Note: the PDK is modified. The flow below ran on ASAP7 with modified .lib files, in which the cells' delays, pin capacitances and power were randomly rescaled. The results are therefore not those of the original ASAP7. The other PDK files (.lef, .gds, wire RC) are unchanged.

`config.mk`:
```
export PLATFORM = asap7
export DESIGN_NAME = commit_trace_buffer
export DESIGN_NICKNAME = d
export VERILOG_FILES = /design/src/rtl/commit_trace_buffer_pkg.sv /design/src/rtl/commit_trace_buffer_fifo.sv /design/src/rtl/commit_trace_buffer.sv
export SDC_FILE = /design/constraint.sdc
export NUM_CORES = 1
export LEC_CHECK = 0
export ABC_AREA = 0
export BC_NLDM_LIB_FILES = /design/modified/asap7sc7p5t_AO_RVT_FF_nldm_211120.lib /design/modified/asap7sc7p5t_INVBUF_RVT_FF_nldm_220122.lib /design/modified/asap7sc7p5t_OA_RVT_FF_nldm_211120.lib /design/modified/asap7sc7p5t_SIMPLE_RVT_FF_nldm_211120.lib /design/modified/asap7sc7p5t_SEQ_RVT_FF_nldm_220123.lib
export BUFFER_PORTS_ARGS = -buffer_cell BUFx2_ASAP7_75t_R
export CAP_MARGIN = 20
export CELL_PAD_IN_SITES_DETAIL_PLACEMENT = 0
export CELL_PAD_IN_SITES_GLOBAL_PLACEMENT = 1
export CORE_MARGIN = 3
export CORE_UTILIZATION = 54
export CORNER = BC
export DETAILED_ROUTE_END_ITERATION = 10
export PLACE_DENSITY = 0.95
export SYNTH_ARGS = -nofsm -noshare
export SYNTH_HDL_FRONTEND = slang
export SYNTH_SLANG_ARGS = --single-unit
```
`constraint.sdc`:
```
# times in ps, capacitances in fF
create_clock -name clk -period 805 [get_ports clk]
set_input_delay 241.5 -clock clk [delete_from_list [all_inputs] [get_ports clk]]
set_output_delay 241.5 -clock clk [all_outputs]
set_load 3 [all_outputs]
```
`src/rtl/commit_trace_buffer_pkg.sv`:
```
// Shared layout of a trace entry {pc, rd, data} and pointer sizing helpers
// for the retirement trace buffer.
package commit_trace_buffer_pkg;

  // entry layout, LSB first: data | rd | pc
  function automatic int entry_w(input int xlen, input int raddr_w);
    return 2 * xlen + raddr_w;
  endfunction

  function automatic int data_lsb();
    return 0;
  endfunction

  function automatic int rd_lsb(input int xlen);
    return xlen;
  endfunction

  function automatic int pc_lsb(input int xlen, input int raddr_w);
    return xlen + raddr_w;
  endfunction

  function automatic int ptr_w(input int depth);
    return $clog2(depth);
  endfunction

endpackage

```
`src/rtl/commit_trace_buffer_fifo.sv`:
```
// Generic DEPTH x WIDTH circular buffer with show-ahead read, occupancy count
// and an optional overwrite-oldest mode when pushed while full.
module trace_fifo
  import commit_trace_buffer_pkg::*;
#(
  parameter int DEPTH = 16,
  parameter int WIDTH = 8
) (
  input  logic                      clk,
  input  logic                      rst,
  input  logic                      push,
  input  logic                      pop,
  input  logic                      overwrite,
  input  logic [WIDTH-1:0]          wdata,
  output logic [WIDTH-1:0]          rdata,
  output logic [ptr_w(DEPTH):0]     count,
  output logic                      full,
  output logic                      empty
);

  localparam int PW = ptr_w(DEPTH);

  logic [WIDTH-1:0] mem [DEPTH];
  logic [PW-1:0]    wr_ptr, rd_ptr;
  logic             do_pop, blocked;

  assign empty   = (count == '0);
  assign full    = (count == (PW+1)'(DEPTH));
  assign do_pop  = pop & ~empty;
  assign blocked = push & full & ~do_pop;
  // memory is not reset; the empty gate keeps stale contents invisible
  assign rdata   = empty ? '0 : mem[rd_ptr];

  always_ff @(posedge clk) begin
    if (rst) begin
      wr_ptr <= '0;
      rd_ptr <= '0;
      count  <= '0;
    end else if (blocked) begin
      if (overwrite) begin
        mem[wr_ptr] <= wdata;
        wr_ptr      <= wr_ptr + 1'b1;
        rd_ptr      <= rd_ptr + 1'b1;
      end
    end else begin
      if (push) begin
        mem[wr_ptr] <= wdata;
        wr_ptr      <= wr_ptr + 1'b1;
      end
      if (do_pop) rd_ptr <= rd_ptr + 1'b1;
      if (push && !do_pop)      count <= count + 1'b1;
      else if (!push && do_pop) count <= count - 1'b1;
    end
  end

endmodule

```
`src/rtl/commit_trace_buffer.sv`:
```
// Retirement trace capture beside WB: buffers retired instructions for a
// valid/ready drain and tracks cycles, retirements, halt and timeout.
module commit_trace_buffer
  import commit_trace_buffer_pkg::*;
#(
  parameter int XLEN        = 32,
  parameter int RADDR_W     = 5,
  parameter int DEPTH       = 16,
  parameter int OVERWRITE   = 0,
  parameter int HALT_REPEAT = 3,
  parameter int MAX_CYCLES  = 1000
) (
  input  logic                       clk,
  input  logic                       rst,
  input  logic                       wb_valid,
  input  logic                       wb_regWrite,
  input  logic [RADDR_W-1:0]         wb_rd,
  input  logic [XLEN-1:0]            wb_writeData,
  input  logic [XLEN-1:0]            wb_pc,
  output logic                       trace_valid,
  input  logic                       trace_ready,
  output logic [XLEN-1:0]            trace_pc,
  output logic [RADDR_W-1:0]         trace_rd,
  output logic [XLEN-1:0]            trace_data,
  output logic [$clog2(DEPTH):0]     fill_count,
  output logic                       overflow,
  output logic [31:0]                retire_count,
  output logic [31:0]                cycle_count,
  output logic                       halted,
  output logic                       timeout
);

  localparam int EW     = entry_w(XLEN, RADDR_W);
  localparam int RD_LSB = rd_lsb(XLEN);
  localparam int PC_LSB = pc_lsb(XLEN, RADDR_W);
  localparam int DT_LSB = data_lsb();
  localparam int RW     = $clog2(HALT_REPEAT + 1);

  logic            capture, pop, keep, fifo_full, fifo_empty;
  logic [EW-1:0]   wdata, rdata;
  logic [XLEN-1:0] last_pc;
  logic [RW-1:0]   rep, rep_next;

  assign capture = wb_valid & ~halted & ~timeout;
  assign pop     = trace_valid & trace_ready;
  assign keep    = wb_regWrite && (wb_rd != '0);
  assign wdata   = {wb_pc, keep ? wb_rd : '0, keep ? wb_writeData : '0};

  trace_fifo #(.DEPTH(DEPTH), .WIDTH(EW)) u_fifo (
    .clk       (clk),
    .rst       (rst),
    .push      (capture),
    .pop       (pop),
    .overwrite (OVERWRITE != 0),
    .wdata     (wdata),
    .rdata     (rdata),
    .count     (fill_count),
    .full      (fifo_full),
    .empty     (fifo_empty)
  );

  assign trace_valid = ~fifo_empty;
  assign trace_pc    = rdata[PC_LSB +: XLEN];
  assign trace_rd    = rdata[RD_LSB +: RADDR_W];
  assign trace_data  = rdata[DT_LSB +: XLEN];

  // rep is never above HALT_REPEAT: capture stops once halted sets
  assign rep_next = (wb_pc == last_pc) ? rep + 1'b1 : RW'(1);

  always_ff @(posedge clk) begin
    if (rst) begin
      overflow     <= 1'b0;
      retire_count <= '0;
      cycle_count  <= '0;
      halted       <= 1'b0;
      timeout      <= 1'b0;
      rep          <= '0;
      last_pc      <= '0;
    end else begin
      if (cycle_count != 32'(MAX_CYCLES)) begin
        cycle_count <= cycle_count + 1'b1;
        if (cycle_count == 32'(MAX_CYCLES - 1)) timeout <= 1'b1;
      end
      if (capture) begin
        if (retire_count != '1) retire_count <= retire_count + 1'b1;
        if (fifo_full && !pop) overflow <= 1'b1;
        rep     <= rep_next;
        last_pc <= wb_pc;
        if (rep_next == RW'(HALT_REPEAT)) halted <= 1'b1;
      end
    end
  end

endmodule
```
`asap7_excerpts/config.mk`:
```
# From asap7/config.mk (excerpt)
# The design's config.mk overrides what is set with ?=.
export DONT_USE_CELLS          = *x1p*_ASAP7* *xp*_ASAP7*
export DONT_USE_CELLS          += SDF* ICG*
export IO_PLACER_H             ?= M4
export IO_PLACER_V             ?= M5
export MIN_ROUTING_LAYER       ?= M2
export MIN_CLK_ROUTING_LAYER   ?= M4
export MAX_ROUTING_LAYER       ?= M7
```
`asap7_excerpts/tech.lef`:
```
# From asap7/lef/asap7_tech_1x_201209.lef (excerpt)
LAYER M2
  TYPE ROUTING ;
  DIRECTION HORIZONTAL ;
  WIDTH 0.018 ;
  PITCH 0.045 0.036 ;
END M2
LAYER M3
  TYPE ROUTING ;
  DIRECTION VERTICAL ;
  PITCH 0.036 ;
  WIDTH 0.018 ;
END M3
LAYER M4
  TYPE ROUTING ;
  DIRECTION HORIZONTAL ;
  PITCH 0.048 ;
  WIDTH 0.024 ;
END M4
LAYER M5
  TYPE ROUTING ;
  DIRECTION VERTICAL ;
  PITCH 0.048 ;
  WIDTH 0.024 ;
END M5
LAYER M6
  TYPE ROUTING ;
  DIRECTION HORIZONTAL ;
  PITCH 0.064 ;
  WIDTH 0.032 ;
END M6
LAYER M7
  TYPE ROUTING ;
  DIRECTION VERTICAL ;
  PITCH 0.064 ;
  WIDTH 0.032 ;
  TYPE ROUTING ;
  DIRECTION VERTICAL ;
END M7
# From asap7/lef/asap7sc7p5t_28_R_1x_220121a.lef (excerpt)
SITE asap7sc7p5t
  CLASS CORE ;
  SIZE 0.054 BY 0.270 ;
END asap7sc7p5t
```
`asap7_excerpts/setRC.tcl`:
```
# From asap7/setRC.tcl (excerpt)
# Resistance in kohm and capacitance in fF, per um of wire. Final timing uses extracted values instead.
set_layer_rc -layer M2 -resistance 4.62311E-02 -capacitance 1.84542E-01
set_layer_rc -layer M3 -resistance 3.63251E-02 -capacitance 1.53955E-01
set_layer_rc -layer M4 -resistance 2.03083E-02 -capacitance 1.89434E-01
set_layer_rc -layer M5 -resistance 1.93005E-02 -capacitance 1.71593E-01
set_layer_rc -layer M6 -resistance 1.18619E-02 -capacitance 1.76146E-01
set_layer_rc -layer M7 -resistance 1.25311E-02 -capacitance 1.47030E-01
set_wire_rc -signal -resistance 3.23151E-02 -capacitance 1.73323E-01
set_wire_rc -clock -resistance 5.13971E-02 -capacitance 1.44549E-01
```
`asap7_excerpts/modified/cells.lib`:
```
/* Modified .lib (not the original ASAP7 values) */
/* An excerpt, not the whole library; the values are the modified ones that the flow read. It holds,
   for a selection of cell families, the type with the most instances after synthesis of run 1. It
   also covers part of the worst setup path after layout of run 1. Delay tables are given for some
   arcs of that path, cut to the rows and columns near its slews and loads. Of an arc's conditions,
   only those that set its delay on the path are kept. The other tables are samples, cut to their
   first index points. All files have the units and conditions of the first. Everything else is left
   out. */
/* /design/modified/asap7sc7p5t_AO_RVT_FF_nldm_211120.lib (modified) */
library (asap7sc7p5t_AO_RVT_FF_nldm_211120) {
  delay_model : table_lookup;
  capacitive_load_unit (1,ff);
  leakage_power_unit : "1pW";
  time_unit : "1ps";
  voltage_unit : "1V";
  nom_voltage : 0.77;
  lu_table_template (delay_template_7x7_x1) {
    variable_1 : input_net_transition;
    variable_2 : total_output_net_capacitance;
  }
  cell (AO21x1_ASAP7_75t_R) {
    area : 0.08748;
    leakage_power () {
      value : 164.85;
    }
    pin (Y) {
      direction : output;
      function : "(A1 * A2) + (B)";
      timing () {
        related_pin : "A1";
        timing_sense : positive_unate;
        timing_type : combinational;
        cell_rise (delay_template_7x7_x1) {
          index_1 ("5, 10");
          index_2 ("0.72, 1.44, 2.88");
          values ( \
            "15.0127, 17.7822, 22.7429", \
            "16.0817, 18.8557, 23.8098" \
          );
        }
      }
    }
    pin (A1) {
      direction : input;
      capacitance : 0.465006;
      rise_capacitance : 0.465006;
      fall_capacitance : 0.458698;
    }
    pin (A2) {
      direction : input;
      capacitance : 0.47563;
      rise_capacitance : 0.47563;
      fall_capacitance : 0.475501;
    }
    pin (B) {
      direction : input;
      capacitance : 0.475847;
      rise_capacitance : 0.470113;
      fall_capacitance : 0.475847;
    }
  }
}
/* /design/modified/asap7sc7p5t_INVBUF_RVT_FF_nldm_220122.lib (modified) */
library (asap7sc7p5t_INVBUF_RVT_FF_nldm_211120) {
  lu_table_template (delay_template_7x7_x1) {
    variable_1 : input_net_transition;
    variable_2 : total_output_net_capacitance;
  }
  cell (BUFx2_ASAP7_75t_R) {
    area : 0.0729;
    leakage_power () {
      value : 151.343;
    }
    pin (Y) {
      direction : output;
      function : "A";
      timing () {
        related_pin : "A";
        timing_sense : positive_unate;
        timing_type : combinational;
        cell_fall (delay_template_7x7_x1) {
          index_1 ("5, 10, 20");
          index_2 ("2.88, 5.76");
          values ( \
            "15.9176, 19.8094", \
            "17.59, 21.4519", \
            "20.787, 24.6517" \
          );
        }
      }
    }
    pin (A) {
      direction : input;
      capacitance : 0.54819;
      rise_capacitance : 0.54819;
      fall_capacitance : 0.547871;
    }
  }
  cell (INVx1_ASAP7_75t_R) {
    area : 0.04374;
    leakage_power () {
      value : 62.6231;
    }
    pin (Y) {
      direction : output;
      function : "!A";
      timing () {
        related_pin : "A";
        timing_sense : negative_unate;
        timing_type : combinational;
        cell_rise (delay_template_7x7_x1) {
          index_1 ("5, 10, 20");
          index_2 ("0.72, 1.44");
          values ( \
            "7.10432, 9.80565", \
            "9.12604, 12.1059", \
            "11.9871, 15.9453" \
          );
        }
      }
    }
    pin (A) {
      direction : input;
      capacitance : 0.717902;
      rise_capacitance : 0.717862;
      fall_capacitance : 0.717902;
    }
  }
}
/* /design/modified/asap7sc7p5t_OA_RVT_FF_nldm_211120.lib (modified) */
library (asap7sc7p5t_OA_RVT_FF_nldm_211120) {
  lu_table_template (delay_template_7x7_x1) {
    variable_1 : input_net_transition;
    variable_2 : total_output_net_capacitance;
  }
  power_lut_template (power_template_7x7_x1) {
    variable_1 : input_transition_time;
    variable_2 : total_output_net_capacitance;
  }
  cell (OA211x2_ASAP7_75t_R) {
    area : 0.11664;
    pin (Y) {
      direction : output;
      function : "(A1 * B * C) + (A2 * B * C)";
      timing () {
        related_pin : "B";
        timing_sense : positive_unate;
        timing_type : combinational;
        when : "(A1 * A2 * C)";
        cell_fall (delay_template_7x7_x1) {
          index_1 ("160, 320");
          index_2 ("1.44, 2.88");
          values ( \
            "88.78, 93.4264", \
            "122.534, 127.765" \
          );
        }
      }
    }
    pin (A1) {
      direction : input;
      capacitance : 0.492461;
      rise_capacitance : 0.488341;
      fall_capacitance : 0.492461;
    }
    pin (A2) {
      direction : input;
      capacitance : 0.519081;
      rise_capacitance : 0.518761;
      fall_capacitance : 0.519081;
    }
    pin (B) {
      direction : input;
      capacitance : 0.397685;
      rise_capacitance : 0.397685;
      fall_capacitance : 0.391565;
    }
    pin (C) {
      direction : input;
      capacitance : 0.407008;
      rise_capacitance : 0.407008;
      fall_capacitance : 0.399619;
    }
  }
  cell (OA21x2_ASAP7_75t_R) {
    area : 0.10206;
    leakage_power () {
      value : 190.613;
    }
    pin (Y) {
      direction : output;
      function : "(A1 * B) + (A2 * B)";
      timing () {
        related_pin : "A1";
        timing_sense : positive_unate;
        timing_type : combinational;
        cell_fall (delay_template_7x7_x1) {
          index_1 ("10, 20");
          index_2 ("1.44, 2.88, 5.76");
          values ( \
            "24.5556, 27.9291, 33.533", \
            "27.5464, 30.9094, 36.4723" \
          );
        }
      }
      internal_power () {
        related_pin : "B";
        when : "(!A1 * A2)";
        rise_power (power_template_7x7_x1) {
          index_1 ("5, 10, 20");
          index_2 ("1.44, 2.88");
          values ( \
            "0.196779, 0.205885", \
            "0.191432, 0.199934", \
            "0.187122, 0.193206" \
          );
        }
      }
    }
    pin (A1) {
      direction : input;
      capacitance : 0.562705;
      rise_capacitance : 0.555209;
      fall_capacitance : 0.562705;
    }
    pin (A2) {
      direction : input;
      capacitance : 0.590126;
      rise_capacitance : 0.590126;
      fall_capacitance : 0.590063;
    }
    pin (B) {
      direction : input;
      capacitance : 0.579052;
      rise_capacitance : 0.579052;
      fall_capacitance : 0.572619;
    }
  }
}
/* /design/modified/asap7sc7p5t_SIMPLE_RVT_FF_nldm_211120.lib (modified) */
library (asap7sc7p5t_SIMPLE_RVT_FF_nldm_250407) {
  lu_table_template (delay_template_7x7) {
    variable_1 : input_net_transition;
    variable_2 : total_output_net_capacitance;
  }
  power_lut_template (power_template_7x7) {
    variable_1 : input_transition_time;
    variable_2 : total_output_net_capacitance;
  }
  cell (AND2x2_ASAP7_75t_R) {
    area : 0.08748;
    cell_leakage_power : 161.759;
    leakage_power () {
      value : 161.759;
    }
    pin (Y) {
      direction : output;
      function : "(A * B)";
      timing () {
        related_pin : "A";
        timing_sense : positive_unate;
        timing_type : combinational;
        cell_rise (delay_template_7x7) {
          index_1 ("5, 10, 20");
          index_2 ("1.44, 2.88");
          values ( \
            "20.2305, 23.6946", \
            "21.5809, 25.0416", \
            "23.9907, 27.4699" \
          );
        }
      }
    }
    pin (A) {
      direction : input;
      capacitance : 0.412835;
      rise_capacitance : 0.412835;
      fall_capacitance : 0.404592;
    }
    pin (B) {
      direction : input;
      capacitance : 0.421218;
      rise_capacitance : 0.420581;
      fall_capacitance : 0.421218;
    }
  }
  cell (FAx1_ASAP7_75t_R) {
    area : 0.20412;
    cell_leakage_power : 266.137;
    leakage_power () {
      value : 266.137;
    }
    pin (CON) {
      direction : output;
      function : "(!A * !B) + (!A * !CI) + (!B * !CI)";
      timing () {
        related_pin : "A";
        timing_sense : negative_unate;
        timing_type : combinational;
        cell_rise (delay_template_7x7) {
          index_1 ("5, 10, 20");
          index_2 ("0.72, 1.44");
          values ( \
            "15.7316, 19.9651", \
            "17.2484, 21.4962", \
            "20.0231, 24.2706" \
          );
        }
      }
    }
    pin (SN) {
      direction : output;
      function : "(A * B * !CI) + (A * !B * CI) + (!A * B * CI) + (!A * !B * !CI)";
    }
    pin (A) {
      direction : input;
      capacitance : 2.14544;
      rise_capacitance : 2.14544;
      fall_capacitance : 2.14347;
    }
    pin (B) {
      direction : input;
      capacitance : 2.35408;
      rise_capacitance : 2.35065;
      fall_capacitance : 2.35408;
    }
    pin (CI) {
      direction : input;
      capacitance : 1.73385;
      rise_capacitance : 1.73149;
      fall_capacitance : 1.73385;
    }
  }
  cell (NAND2x1_ASAP7_75t_R) {
    area : 0.08748;
    cell_leakage_power : 114.646;
    leakage_power () {
      value : 114.646;
    }
    pin (Y) {
      direction : output;
      function : "(!A) + (!B)";
      timing () {
        related_pin : "A";
        timing_sense : negative_unate;
        timing_type : combinational;
        cell_rise (delay_template_7x7) {
          index_1 ("5, 10, 20");
          index_2 ("0.72, 1.44");
          values ( \
            "8.45288, 10.6353", \
            "10.2394, 12.4349", \
            "13.4008, 16.0131" \
          );
        }
      }
      internal_power () {
        related_pin : "B";
        rise_power (power_template_7x7) {
          index_1 ("5, 10");
          index_2 ("0.72, 1.44");
          values ( \
            "0.168345, 0.184055", \
            "0.15354, 0.167171" \
          );
        }
      }
    }
    pin (A) {
      direction : input;
      capacitance : 0.884764;
      rise_capacitance : 0.884764;
      fall_capacitance : 0.857154;
    }
    pin (B) {
      direction : input;
      capacitance : 0.886051;
      rise_capacitance : 0.884731;
      fall_capacitance : 0.886051;
    }
  }
  cell (NOR2x1_ASAP7_75t_R) {
    area : 0.08748;
    cell_leakage_power : 108.719;
    leakage_power () {
      value : 108.719;
    }
    pin (Y) {
      direction : output;
      function : "(!A * !B)";
      timing () {
        related_pin : "A";
        timing_sense : negative_unate;
        timing_type : combinational;
        cell_rise (delay_template_7x7) {
          index_1 ("5, 10, 20");
          index_2 ("0.72, 1.44");
          values ( \
            "8.30596, 10.6185", \
            "9.79789, 12.1842", \
            "11.72, 14.5651" \
          );
        }
      }
    }
    pin (A) {
      direction : input;
      capacitance : 0.91513;
      rise_capacitance : 0.88431;
      fall_capacitance : 0.91513;
    }
    pin (B) {
      direction : input;
      capacitance : 0.92752;
      rise_capacitance : 0.92752;
      fall_capacitance : 0.925873;
    }
  }
  cell (OR3x1_ASAP7_75t_R) {
    area : 0.08748;
    cell_leakage_power : 136.149;
    leakage_power () {
      value : 136.149;
    }
    pin (Y) {
      direction : output;
      function : "(A) + (B) + (C)";
      timing () {
        related_pin : "B";
        timing_sense : positive_unate;
        timing_type : combinational;
        cell_fall (delay_template_7x7) {
          index_1 ("20, 40");
          index_2 ("0.72, 1.44");
          values ( \
            "28.7677, 32.039", \
            "33.264, 36.6429" \
          );
        }
      }
    }
    pin (A) {
      direction : input;
      capacitance : 0.660232;
      rise_capacitance : 0.660232;
      fall_capacitance : 0.658992;
    }
    pin (B) {
      direction : input;
      capacitance : 0.619319;
      rise_capacitance : 0.607475;
      fall_capacitance : 0.619319;
    }
    pin (C) {
      direction : input;
      capacitance : 0.652731;
      rise_capacitance : 0.639495;
      fall_capacitance : 0.652731;
    }
  }
  cell (XOR2x2_ASAP7_75t_R) {
    area : 0.16038;
    cell_leakage_power : 258.661;
    leakage_power () {
      value : 258.661;
    }
    pin (Y) {
      direction : output;
      function : "(A * !B) + (!A * B)";
      timing () {
        related_pin : "A";
        timing_sense : non_unate;
        timing_type : combinational;
        cell_rise (delay_template_7x7) {
          index_1 ("5, 10, 20");
          index_2 ("1.44, 2.88, 5.76");
          values ( \
            "29.3386, 32.6221, 38.2116", \
            "31.2022, 34.491, 40.0794", \
            "34.4434, 37.7349, 43.3268" \
          );
        }
      }
    }
    pin (A) {
      direction : input;
      capacitance : 0.946035;
      rise_capacitance : 0.872783;
      fall_capacitance : 0.946035;
    }
    pin (B) {
      direction : input;
      capacitance : 1.02765;
      rise_capacitance : 1.02765;
      fall_capacitance : 1.02144;
    }
  }
}
/* /design/modified/asap7sc7p5t_SEQ_RVT_FF_nldm_220123.lib (modified) */
library (asap7sc7p5t_SEQ_RVT_FF_nldm_220123) {
  lu_table_template (delay_template_7x7) {
    variable_1 : input_net_transition;
    variable_2 : total_output_net_capacitance;
  }
  power_lut_template (passive_power_template_7x1) {
    variable_1 : input_transition_time;
  }
  cell (DFFHQNx1_ASAP7_75t_R) {
    area : 0.2916;
    leakage_power () {
      value : 397.843;
    }
    pin (QN) {
      direction : output;
      function : "IQN";
    }
    pin (CLK) {
      direction : input;
      capacitance : 0.50113;
      rise_capacitance : 0.496751;
      fall_capacitance : 0.50113;
      internal_power () {
        when : "(!D * !QN)";
        fall_power (passive_power_template_7x1) {
          index_1 ("5, 10, 20");
          values ( \
            "0.547454, 0.543034, 0.539102" \
          );
        }
      }
    }
    pin (D) {
      direction : input;
      capacitance : 0.596496;
      rise_capacitance : 0.596496;
      fall_capacitance : 0.594486;
    }
    ff (IQN,IQNN) {
      clocked_on : "CLK";
      next_state : "!D";
    }
  }
  cell (DFFHQNx3_ASAP7_75t_R) {
    area : 0.32076;
    pin (QN) {
      direction : output;
      function : "IQN";
      timing () {
        related_pin : "CLK";
        timing_sense : non_unate;
        timing_type : rising_edge;
        cell_fall (delay_template_7x7) {
          index_1 ("5, 10, 20");
          index_2 ("23.04, 46.08");
          values ( \
            "76.2332, 97.2564", \
            "77.801, 98.8272", \
            "80.5604, 101.602" \
          );
        }
      }
    }
    pin (CLK) {
      direction : input;
      capacitance : 0.501287;
      rise_capacitance : 0.497292;
      fall_capacitance : 0.501287;
    }
    pin (D) {
      direction : input;
      capacitance : 0.596775;
      rise_capacitance : 0.596775;
      fall_capacitance : 0.594735;
    }
    ff (IQN,IQNN) {
      clocked_on : "CLK";
      next_state : "!D";
    }
  }
}
```
The following results are with the modified .lib, not the original.
# [Cells and area after synthesis of run 1, for the excerpt's cell types]
[synth_cells_by_type] cell_type="DFFHQNx1" count=1222 area_um2=356.335
[synth_cells_by_type] cell_type="NAND2x1" count=975 area_um2=85.293
[synth_cells_by_type] cell_type="OA21x2" count=667 area_um2=68.074
[synth_cells_by_type] cell_type="BUFx2" count=618 area_um2=45.052
[synth_cells_by_type] cell_type="AO21x1" count=598 area_um2=52.313
[synth_cells_by_type] cell_type="OA211x2" count=597 area_um2=69.634
[synth_cells_by_type] cell_type="INVx1" count=572 area_um2=25.019
[synth_cells_by_type] cell_type="OR3x1" count=398 area_um2=34.817
[synth_cells_by_type] cell_type="NOR2x1" count=351 area_um2=30.705
[synth_cells_by_type] cell_type="AND2x2" count=312 area_um2=27.294
[synth_cells_by_type] cell_type="XOR2x2" count=35 area_um2=5.613
[synth_cells_by_type] cell_type="FAx1" count=2 area_um2=0.408
[synth_cells_by_type] cell_type="types not in the excerpt (23)" count=322 area_um2=34.044
[synth_cells_by_type] cell_type="total" count=6669 area_um2=834.603

# [Slew, load and delay along the final worst setup path of run 1]
# Extracted parasitics: loads include the wires, and delays are computed at the effective capacitance, not at the whole load.
[layout_path_start] path_kind="register to output" launch_clk_at_ps=87.6
[layout_path_arcs] cell_type="DFFHQNx3" pins="CLK->QN" edges="rise->fall" input_wire_delay_ps=0.0 in_slew_ps=14.0 fanout=37 load_cap_fF=35.14 arc_delay_ps=85.3
[layout_path_arcs] cell_type="BUFx6f" pins="A->Y" edges="fall->fall" input_wire_delay_ps=2.8 in_slew_ps=86.1 fanout=87 load_cap_fF=70.94 arc_delay_ps=34.3
[layout_path_arcs] cell_type="OA211x2" pins="B->Y" edges="fall->fall" input_wire_delay_ps=102.5 in_slew_ps=322.6 fanout=1 load_cap_fF=1.18 arc_delay_ps=122.1
[layout_path_arcs] cell_type="OR3x1" pins="B->Y" edges="fall->fall" input_wire_delay_ps=0.1 in_slew_ps=25.4 fanout=1 load_cap_fF=0.64 arc_delay_ps=29.6
[layout_path_arcs] cell_type="OA211x2" pins="C->Y" edges="fall->fall" input_wire_delay_ps=0.1 in_slew_ps=14.8 fanout=1 load_cap_fF=0.66 arc_delay_ps=39.0
[layout_path_arcs] cell_type="OA21x2" pins="A1->Y" edges="fall->fall" input_wire_delay_ps=0.1 in_slew_ps=18.1 fanout=1 load_cap_fF=0.88 arc_delay_ps=25.6
[layout_path_arcs] cell_type="BUFx2" pins="A->Y" edges="fall->fall" input_wire_delay_ps=0.1 in_slew_ps=10.4 fanout=1 load_cap_fF=3.40 arc_delay_ps=18.1
[layout_capture] arrival_time_ps=547.8 t_required_ps=563.5 path_slack_ps=15.7

The following results are with the modified .lib, not the original.
==> results of run 1 <==
## power breakdown
part / internal (uW) / switching (uW)
Clock: 693 / 794
Combinational: 1120 / 1170
Sequential: 2080 / 186
Total: 3890 / 2150
## flip-flops by register name (all words and copies together), names as in the netlist, named ones only
| name | flops |
|---|---|
| retire_count | 32 |
| last_pc | 32 |
| cycle_count | 32 |
| overflow | 1 |
| timeout | 1 |
| u_fifo.rd_ptr | 4 |
| rep | 2 |
| halted | 1 |
| u_fifo.mem | 1104 |
| u_fifo.count | 5 |
| u_fifo.wr_ptr | 4 |
## through the flow
| stage | std cells | hold WS, ps | utilization |
|---|---|---|---|
| final | 6835 | 41.4 | 0.559 |
| after global routing | 6835 | 43.6 | 0.559 |
| after CTS | 6835 | 41.1 | 0.559 |
| after detailed placement | 6720 | 40.5 | 0.542 |
| after global placement | 6720 | 40.1 | 0.542 |
| after floorplan | 6669 | 38.6 | - |
## cell type report
class                           instances  area (sq um)  area share
Timing Repair Buffer                  311          26.5      0.0311
Tap cell                              361          10.5      0.0123
Inverter                              572          25.2      0.0295
Sequential cell                      1222           356       0.418
Clock inverter                         23          2.10     0.00246
Multi-Input combinational cell       4254           409       0.479
Clock buffer                           92          23.9      0.0280
## kinds of logic (layout without fill, tap and decap cells)
kind of cell / after synthesis / count (layout) / share of synthesized area
buffers and inverters: 1193 / 998 / 0.0844
AND/OR/NAND/NOR: 2242 / 2242 / 0.237
AO/OA/AOI/OAI: 1959 / 1959 / 0.242
flip-flops: 1222 / 1222 / 0.427
XOR/XNOR: 51 / 51 / 0.00982
adder cells (fa/ha/maj): 2 / 2 / 0.000489
## final timing paths
kind / start / end / slack, ps / depth (start not counted)
worst max-delay path: register / trace_data[20] / 16 / 6
worst min-delay path: retire_count[31]$_SDFFE_PP0P_ / retire_count[31]$_SDFFE_PP0P_ / 41 / 1
worst max register to register: u_fifo.wr_ptr[2]$_SDFFE_PP0P_ / u_fifo.mem[10][58]$_DFFE_PP_ / 335 / 7
worst min register to register: retire_count[31]$_SDFFE_PP0P_ / retire_count[31]$_SDFFE_PP0P_ / 41 / 1
## Yosys cell counts, types with 10 or more instances
cell / instances / share of area
BUFx2: 618 / 0.054
OA211x2: 597 / 0.083
XNOR2x2: 15 / 0.0029
OAI21x1: 91 / 0.013
NAND2x1: 975 / 0.10
XOR2x2: 35 / 0.0067
AND2x2: 312 / 0.033
NOR2x1: 351 / 0.037
AO21x1: 598 / 0.063
OR3x1: 398 / 0.042
DFFHQNx1: 1222 / 0.43
AND5x1: 10 / 0.0014
OR4x1: 24 / 0.0029
INVx1: 572 / 0.030
OA21x2: 667 / 0.082
AND3x1: 111 / 0.012
OR2x2: 33 / 0.0035
## metal layers
| layer | wire (microns) | share of wire | vias up | track usage |
|---|---|---|---|---|
| M7 | 0 | 0 | - | 0 |
| M6 | 0 | 0 | 0 | 0 |
| M5 | 368 | 0.019 | 4 | 0.0138 |
| M4 | 2430 | 0.13 | 314 | 0.0286 |
| M3 | 9170 | 0.48 | 3829 | 0.218 |
| M2 | 7030 | 0.37 | 31834 | 0.253 |
| M1 | - | - | 21566 | - |
==> results.py, run 1 <==
metrics = {
    "synthesis": {
        "avgSynthCellArea_sq_um": 0.125,
        "synth_seq_area_share": 0.427,
        "async_reset_ff_frac": 0,
        "syn-cell-area_sq_um": 835,
        "synth_flop_cell": "DFFHQNx1",
        "ys_ff_latch": 1222,
        "yosysWarnings": 1,
        "synth_cells": 6669,
        "synth_nets": 6745,
        "ys_types": 35,
    },
    "clock_network": {
        "cts_tree": "built",
        "cts.reportedPaths.clkPinSlew_ps": 14,
        "cts_hold_buf": 0,
        "cts.sinks": 1222,
        "cts_max_level": 2,
        "cts.repair.resized": 0,
        "clock_latency_ps": 90,
        "cts_buffer_depth": 3,
        "cts_setup_buffers": 0,
        "cts_root_buf": "BUFx8",
        "numCtsBuffers": 61,
    },
    "final_layout": {
        "final_cell_mix": "DFFHQNx1 (1218), NAND2x1 (974), OA21x2 (667)",
        "post_route_cells_drive_above_1_share": 0.328,
        "fin_area_sq_um": 854,
        "nets": 6498,
        "fillCellCount": 7488,
        "areaGrowthSynthToFinish_pct": 2.27,
        "antenna_cells": 0,
        "layout_commonest_cell": "DFFHQNx1",
    },
    "routing": {
        "drc": 0,
        "vias": 57547,
        "drt_first_pass_iters": 6,
        "drtIter0Drc": 1443,
        "viasPerCell": 8.42,
        "wl_microns": 19000,
        "drtAntennaViolNets": 0,
        "wl_per_cell_microns": 2.78,
    },
    "floorplan": {
        "fp-row-count": 144,
        "die_h_microns": 45.3,
        "ios": 216,
        "core_area_sq_um": 1530,
        "die_w_microns": 45.3,
        "die_area_sq_um": 2050,
        "initial_core_util": 0.547,
    },
    "status": {
        "violations": "max-slew violations",
        "outcome": "finished with violations",
    },
    "placement": {
        "gp_congestion": 0.565,
        "place_hpwl_microns": 11100,
        "port_buffers": 215,
        "placed_cell_area_sq_um": 828,
        "place_ws_ps": 158,
    },
    "sta": {
        "worst_pin_slew_ps": 336,
        "fin_worst_skew_ps": 12.8,
        "timing.slew.headroom": -0.0494,
        "finalCritPeriodShare": 0.981,
        "hold_viol_final": 0,
        "finalCriticalPeriod_ps": 789,
        "setup_viol": 0,
        "slew_violations": 25,
        "fin_ws_ps": 15.7,
        "finalSetupTns_ps": 0,
        "fmax_mhz": 1270,
        "rsz0062_at_grt": "no",
    },
    "critical_path": {
        "critPathKind": "reg2out",
        "critical-path-top-delay-family": "compound AO/OA/AOI/OAI gates",
        "crit_chain": "BUFx6f -> OA211x2 -> OR3x1 -> OA211x2 -> OA21x2 -> BUFx2",
        "cp_common_cell": "OA211x2",
        "critPathLaunchType": "register",
        "slowest_stage": "OA211x2",
        "crit_path_end_kind": "output pin",
        "crit_fanout": 87,
        "cpPeakStageDelay_ps": 122,
        "required_ps": 564,
        "path_buf_inv": 2,
        "arrival_ps": 548,
    },
    "grt": {
        "grt_pass1_vias": 50181,
        "grt_max_degree": 89,
        "overflow": 0,
        "grt.total_usage": 0.106,
        "grt_pass1_wl_microns": 28300,
    },
    "power": {
        "total_power_uw": 6040,
        "p_leak_uw": 1.20,
        "ir_drop_mv": 2.84,
        "power_density_nw_per_um2": 7080,
    },
    "job": {
        "cap_violations": 0,
    },
    "hold_path": {
        "min_path_type": "reg2reg",
    },
}
(Power assumes the default switching activity.)
==> run 2, diff against run 1 <==
CORE_UTILIZATION = 40   (was 54)
PLACE_DENSITY = 0.78   (was 0.95)
The following results are with the modified .lib, not the original.
==> results.py, run 2 (synthesis results as in run 1) <==
metrics = {
    "final_layout": {
        "final_cell_mix": "DFFHQNx1 (1218), NAND2x1 (974), OA21x2 (667)",
        "fillCellCount": 9885,
        "areaGrowthSynthToFinish_pct": 3.72,
        "nets": 6501,
        "layout_commonest_cell": "DFFHQNx1",
        "largest_register_ffs": 1104,
        "largest-register": "u_fifo.mem",
        "post_route_cells_drive_above_1_share": 0.328,
        "antenna_cells": 0,
    },
    "clock_network": {
        "cts_tree": "built",
        "cts.reportedPaths.clkPinSlew_ps": 14,
        "numCtsBuffers": 68,
        "cts_setup_buffers": 0,
        "cts_hold_buf": 0,
        "cts_buffer_depth": 3,
        "cts_max_level": 3,
        "clock_latency_ps": 79,
        "cts.sinks": 1222,
        "cts.repair.resized": 0,
        "cts_root_buf": "BUFx16f",
    },
    "sta": {
        "finalCritPeriodShare": 0.913,
        "slew_violations": 0,
        "fmax_mhz": 1360,
        "worst_pin_slew_ps": 250,
        "fin_ws_ps": 69.8,
        "finalCriticalPeriod_ps": 735,
        "rsz0062_at_grt": "no",
        "timing.slew.headroom": 0.220,
        "hold_viol_final": 0,
        "fin_worst_skew_ps": 8.58,
        "setup_viol": 0,
        "finalSetupTns_ps": 0,
    },
    "power": {
        "power_density_nw_per_um2": 7430,
        "p_int_uw": 4230,
        "p_sw_uw": 2210,
        "comb_power_share": 0.357,
        "p_sw_frac": 0.343,
        "clkPwrFrac": 0.291,
        "ir_drop_mv": 4.19,
        "p_leak_uw": 1.22,
        "seqPwrFrac": 0.352,
    },
    "grt": {
        "overflow": 0,
        "grt.total_usage": 0.0868,
        "grt_pass1_wl_microns": 29400,
        "grt_pass1_vias": 49570,
        "grt_max_degree": 118,
    },
    "floorplan": {
        "core_area_sq_um": 2070,
        "initial_core_util": 0.403,
        "die_area_sq_um": 2670,
        "die_h_microns": 51.7,
        "die_w_microns": 51.7,
        "ios": 216,
        "fp-row-count": 168,
    },
    "placement": {
        "place_ws_ps": 158,
        "place_hpwl_microns": 11500,
        "gp_congestion": 0.551,
        "port_buffers": 215,
    },
    "routing": {
        "wl_m4_microns": 1950,
        "viasPerCell": 8.28,
        "wl_microns": 20100,
        "drtIter0Drc": 1361,
        "drt_first_pass_iters": 6,
        "vias": 57136,
        "wirelength_m2_microns": 8440,
        "wl_m3_microns": 9390,
        "drc": 0,
        "drtAntennaViolNets": 0,
        "wl_per_cell_microns": 2.92,
    },
    "critical_path": {
        "critPathKind": "reg2out",
        "arrival_ps": 494,
        "critPathLaunchType": "register",
        "required_ps": 564,
        "crit_path_end_kind": "output pin",
        "reg2reg_depth": 7,
        "crit_fanout": 117,
    },
    "hold_path": {
        "hold_depth": 1,
        "min_path_type": "reg2reg",
    },
    "status": {
        "outcome": "complete, no violations",
    },
    "job": {
        "cap_violations": 0,
    },
}
[run 2: changes by cell type in the layout (fill, tap and decap cells not counted)]
cell          before  now
BUFx4f            11    6
BUFx24             6   67
CKINVDCx6p67       1    4
BUFx2            228  224
INVx3             11   14
CKINVDCx8          1    0
INVx11             0    1
BUFx3             59   52
BUFx8              5    0
BUFx6f            36   40
BUFx16f           58    9
INVx2             13   14
[run 2: path summary, 6_finish.rpt]
path,startpoint,end,slack (ps)
min,retire_count[31]$_SDFFE_PP0P_,retire_count[31]$_SDFFE_PP0P_,41
max,register,trace_data[12],70
max reg2reg,timeout$_SDFFE_PP0P_,u_fifo.mem[3][61]$_DFFE_PP_,350
min reg2reg,retire_count[31]$_SDFFE_PP0P_,retire_count[31]$_SDFFE_PP0P_,41
[run 2: layer usage]
layer | global-route usage | vias up
M1 | - | 21572
M2 | 0.216 | 32270
M3 | 0.171 | 3029
M4 | 0.0228 | 263
M5 | 0.0104 | 2
M6 | 0 | 0
M7 | 0 | -
[run 2: power groups by stage]
stage	clock [uW]	combinational [uW]	sequential (uW)
floorplan	0	1910	2290
global placement	0	2290	2320
detailed placement	0	2290	2320
CTS	1890	2310	2260
global route	1950	2420	2280
finish	1870	2300	2260
[run 2: critical path: stages, from the launching register on]
cell	delay, ps
DFFHQNx3	83
BUFx6f	42
OA211x2	81
OR3x1	29
OA211x2	40
OA21x2	26
BUFx2	19
[run 2: stage by stage]
| step | utilization | cells | hold slack, ps | cell area [sq um] | total power [uW] |
|---|---|---|---|---|---|
| finish | 0.418 | 6897 | 41.2 | 866 | 6430 |
| floorplan | - | 6669 | 38.6 | 835 | 4200 |
| global route | 0.418 | 6897 | 42.8 | 866 | 6650 |
| CTS | 0.418 | 6897 | 41.6 | 866 | 6460 |
| global placement | 0.400 | 6776 | 39.8 | 829 | 4610 |
| detailed placement | 0.400 | 6776 | 41.2 | 829 | 4620 |
[run 2: area by class of cell]
| class | count | area (sq um) | share of cell area |
|---|---|---|---|
| repair buffers | 307 | 26.1 | 0.0301 |
| clock inverters | 30 | 3.30 | 0.00381 |
| inverters | 572 | 25.2 | 0.0291 |
| clock buffers | 91 | 33.5 | 0.0388 |
| flip-flops and latches | 1222 | 356 | 0.412 |
| well taps | 421 | 12.3 | 0.0142 |
| multi-input cells | 4254 | 409 | 0.472 |
==> run 3, diff against run 2 <==
clock period = 730 ps   (was 805 ps; I/O delays follow)
The following results are with the modified .lib, not the original.
==> results.py, run 3 (synthesis results as in run 1) <==
metrics = {
    "status": {
        "outcome": "complete, no violations",
    },
    "clock_network": {
        "cts.sinks": 1222,
        "clock_latency_ps": 79,
        "numCtsBuffers": 68,
        "cts_buffer_depth": 3,
        "cts_hold_buf": 0,
        "cts.reportedPaths.clkPinSlew_ps": 14,
        "cts_tree": "built",
        "cts_setup_buffers": 0,
        "cts_max_level": 3,
        "cts.repair.resized": 0,
        "cts_root_buf": "BUFx16f",
    },
    "power": {
        "power_density_nw_per_um2": 8140,
        "ir_drop_mv": 2.56,
        "p_leak_uw": 1.22,
    },
    "floorplan": {
        "die_w_microns": 51.7,
        "ios": 216,
        "die_h_microns": 51.7,
        "fp-row-count": 168,
        "initial_core_util": 0.403,
        "core_area_sq_um": 2070,
        "die_area_sq_um": 2670,
    },
    "sta": {
        "fin_worst_skew_ps": 7.71,
        "hold_ws_ps": 41.1,
        "slew_violations": 0,
        "rsz0062_at_grt": "no",
        "fmax_mhz": 1440,
        "timing.slew.headroom": 0.199,
        "finalSetupTns_ps": 0,
        "hold_viol_final": 0,
        "worst_pin_slew_ps": 256,
        "finalCriticalPeriod_ps": 693,
        "finalCritPeriodShare": 0.949,
        "setup_viol": 0,
    },
    "critical_path": {
        "critPathKind": "reg2out",
        "critPathLaunchType": "register",
        "reg2reg_depth": 7,
        "arrival_ps": 474,
        "crit_path_end_kind": "output pin",
        "required_ps": 511,
        "crit_fanout": 101,
    },
    "hold_path": {
        "min_path_type": "reg2reg",
        "hold_depth": 1,
    },
    "placement": {
        "gp_congestion": 0.553,
        "place_hpwl_microns": 11900,
        "port_buffers": 215,
    },
    "final_layout": {
        "layout_commonest_cell": "DFFHQNx1",
        "antenna_cells": 0,
        "final_cell_mix": "DFFHQNx1 (1218), NAND2x1 (974), OA21x2 (667)",
        "post_route_cells_drive_above_1_share": 0.329,
        "areaGrowthSynthToFinish_pct": 3.72,
        "nets": 6518,
        "largest_register_ffs": 1104,
        "fillCellCount": 9752,
        "largest-register": "u_fifo.mem",
    },
    "routing": {
        "drc": 0,
        "vias": 57174,
        "drtIter0Drc": 1298,
        "viasPerCell": 8.27,
        "drtAntennaViolNets": 0,
        "wl_per_cell_microns": 2.95,
        "drt_first_pass_iters": 4,
        "wl_microns": 20400,
    },
    "grt": {
        "grt_pass1_wl_microns": 29500,
        "grt.total_usage": 0.0877,
        "grt_max_degree": 105,
        "overflow": 0,
        "grt_pass1_vias": 49267,
    },
    "job": {
        "cap_violations": 0,
    },
}
[run 3: changes by cell type in the layout (fill, tap and decap cells not counted), moves of 2 or more]
cell and delta:
BUFx2 +2, BUFx24 -3, BUFx3 +13, BUFx4f +3, BUFx6f +3, CKINVDCx6p67 -2
INVx4 -2
[run 3: stage by stage]
stage               std cells  area, sq um  total power [uW]  worst slack (ps)  utilization
finish                   6910          866              7040              36.9        0.418
global route             6910          866              7280              26.9        0.418
CTS                      6910          866              7070              68.5        0.418
detailed placement       6793          831              5110               152        0.401
global placement         6793          831              5110               156        0.401
floorplan                6669          835              4630               249            -
[run 3: layout make-up]
| cell class | instances | area, sq um | area share |
|---|---|---|---|
| multi-input combinational | 4254 | 409 | 0.472 |
| clock buffer | 92 | 32.3 | 0.0373 |
| inverter | 572 | 25.2 | 0.0291 |
| tap | 421 | 12.3 | 0.0142 |
| sequential | 1222 | 356 | 0.412 |
| clock inverter | 25 | 2.51 | 0.00290 |
| timing repair buffer | 324 | 28.1 | 0.0324 |
[run 3: routing by layer]
layer	track usage	up-vias	wire length [microns]
M1	-	21601	-
M2	0.216	32234	8440
M3	0.173	3097	9560
M4	0.0254	242	2090
M5	0.0104	0	327
M6	0	0	0
M7	0	-	0
[run 3: final timing paths]
path                                                    start                             to  slack (ps)
worst max-delay path                                 register                    trace_pc[4]          37
worst max register to register   u_fifo.count[1]$_SDFFE_PP0P_     u_fifo.mem[5][8]$_DFFE_PP_         307
worst min-delay path            retire_count[31]$_SDFFE_PP0P_  retire_count[31]$_SDFFE_PP0P_          41
worst min register to register  retire_count[31]$_SDFFE_PP0P_  retire_count[31]$_SDFFE_PP0P_          41
[run 3: report_power, final]
| part | leakage (uW) | switching (uW) | internal [uW] |
|---|---|---|---|
| Clock | 0.0599 | 909 | 1090 |
| Sequential | 0.463 | 193 | 2300 |
| Combinational | 0.695 | 1320 | 1230 |
[run 3: critical path: stages, from the launching register on]
cell and delay (ps):
DFFHQNx3 83, BUFx6f 41, OA211x2 79, OR3x1 28
OA211x2 39, OA21x2 30, BUFx2 20
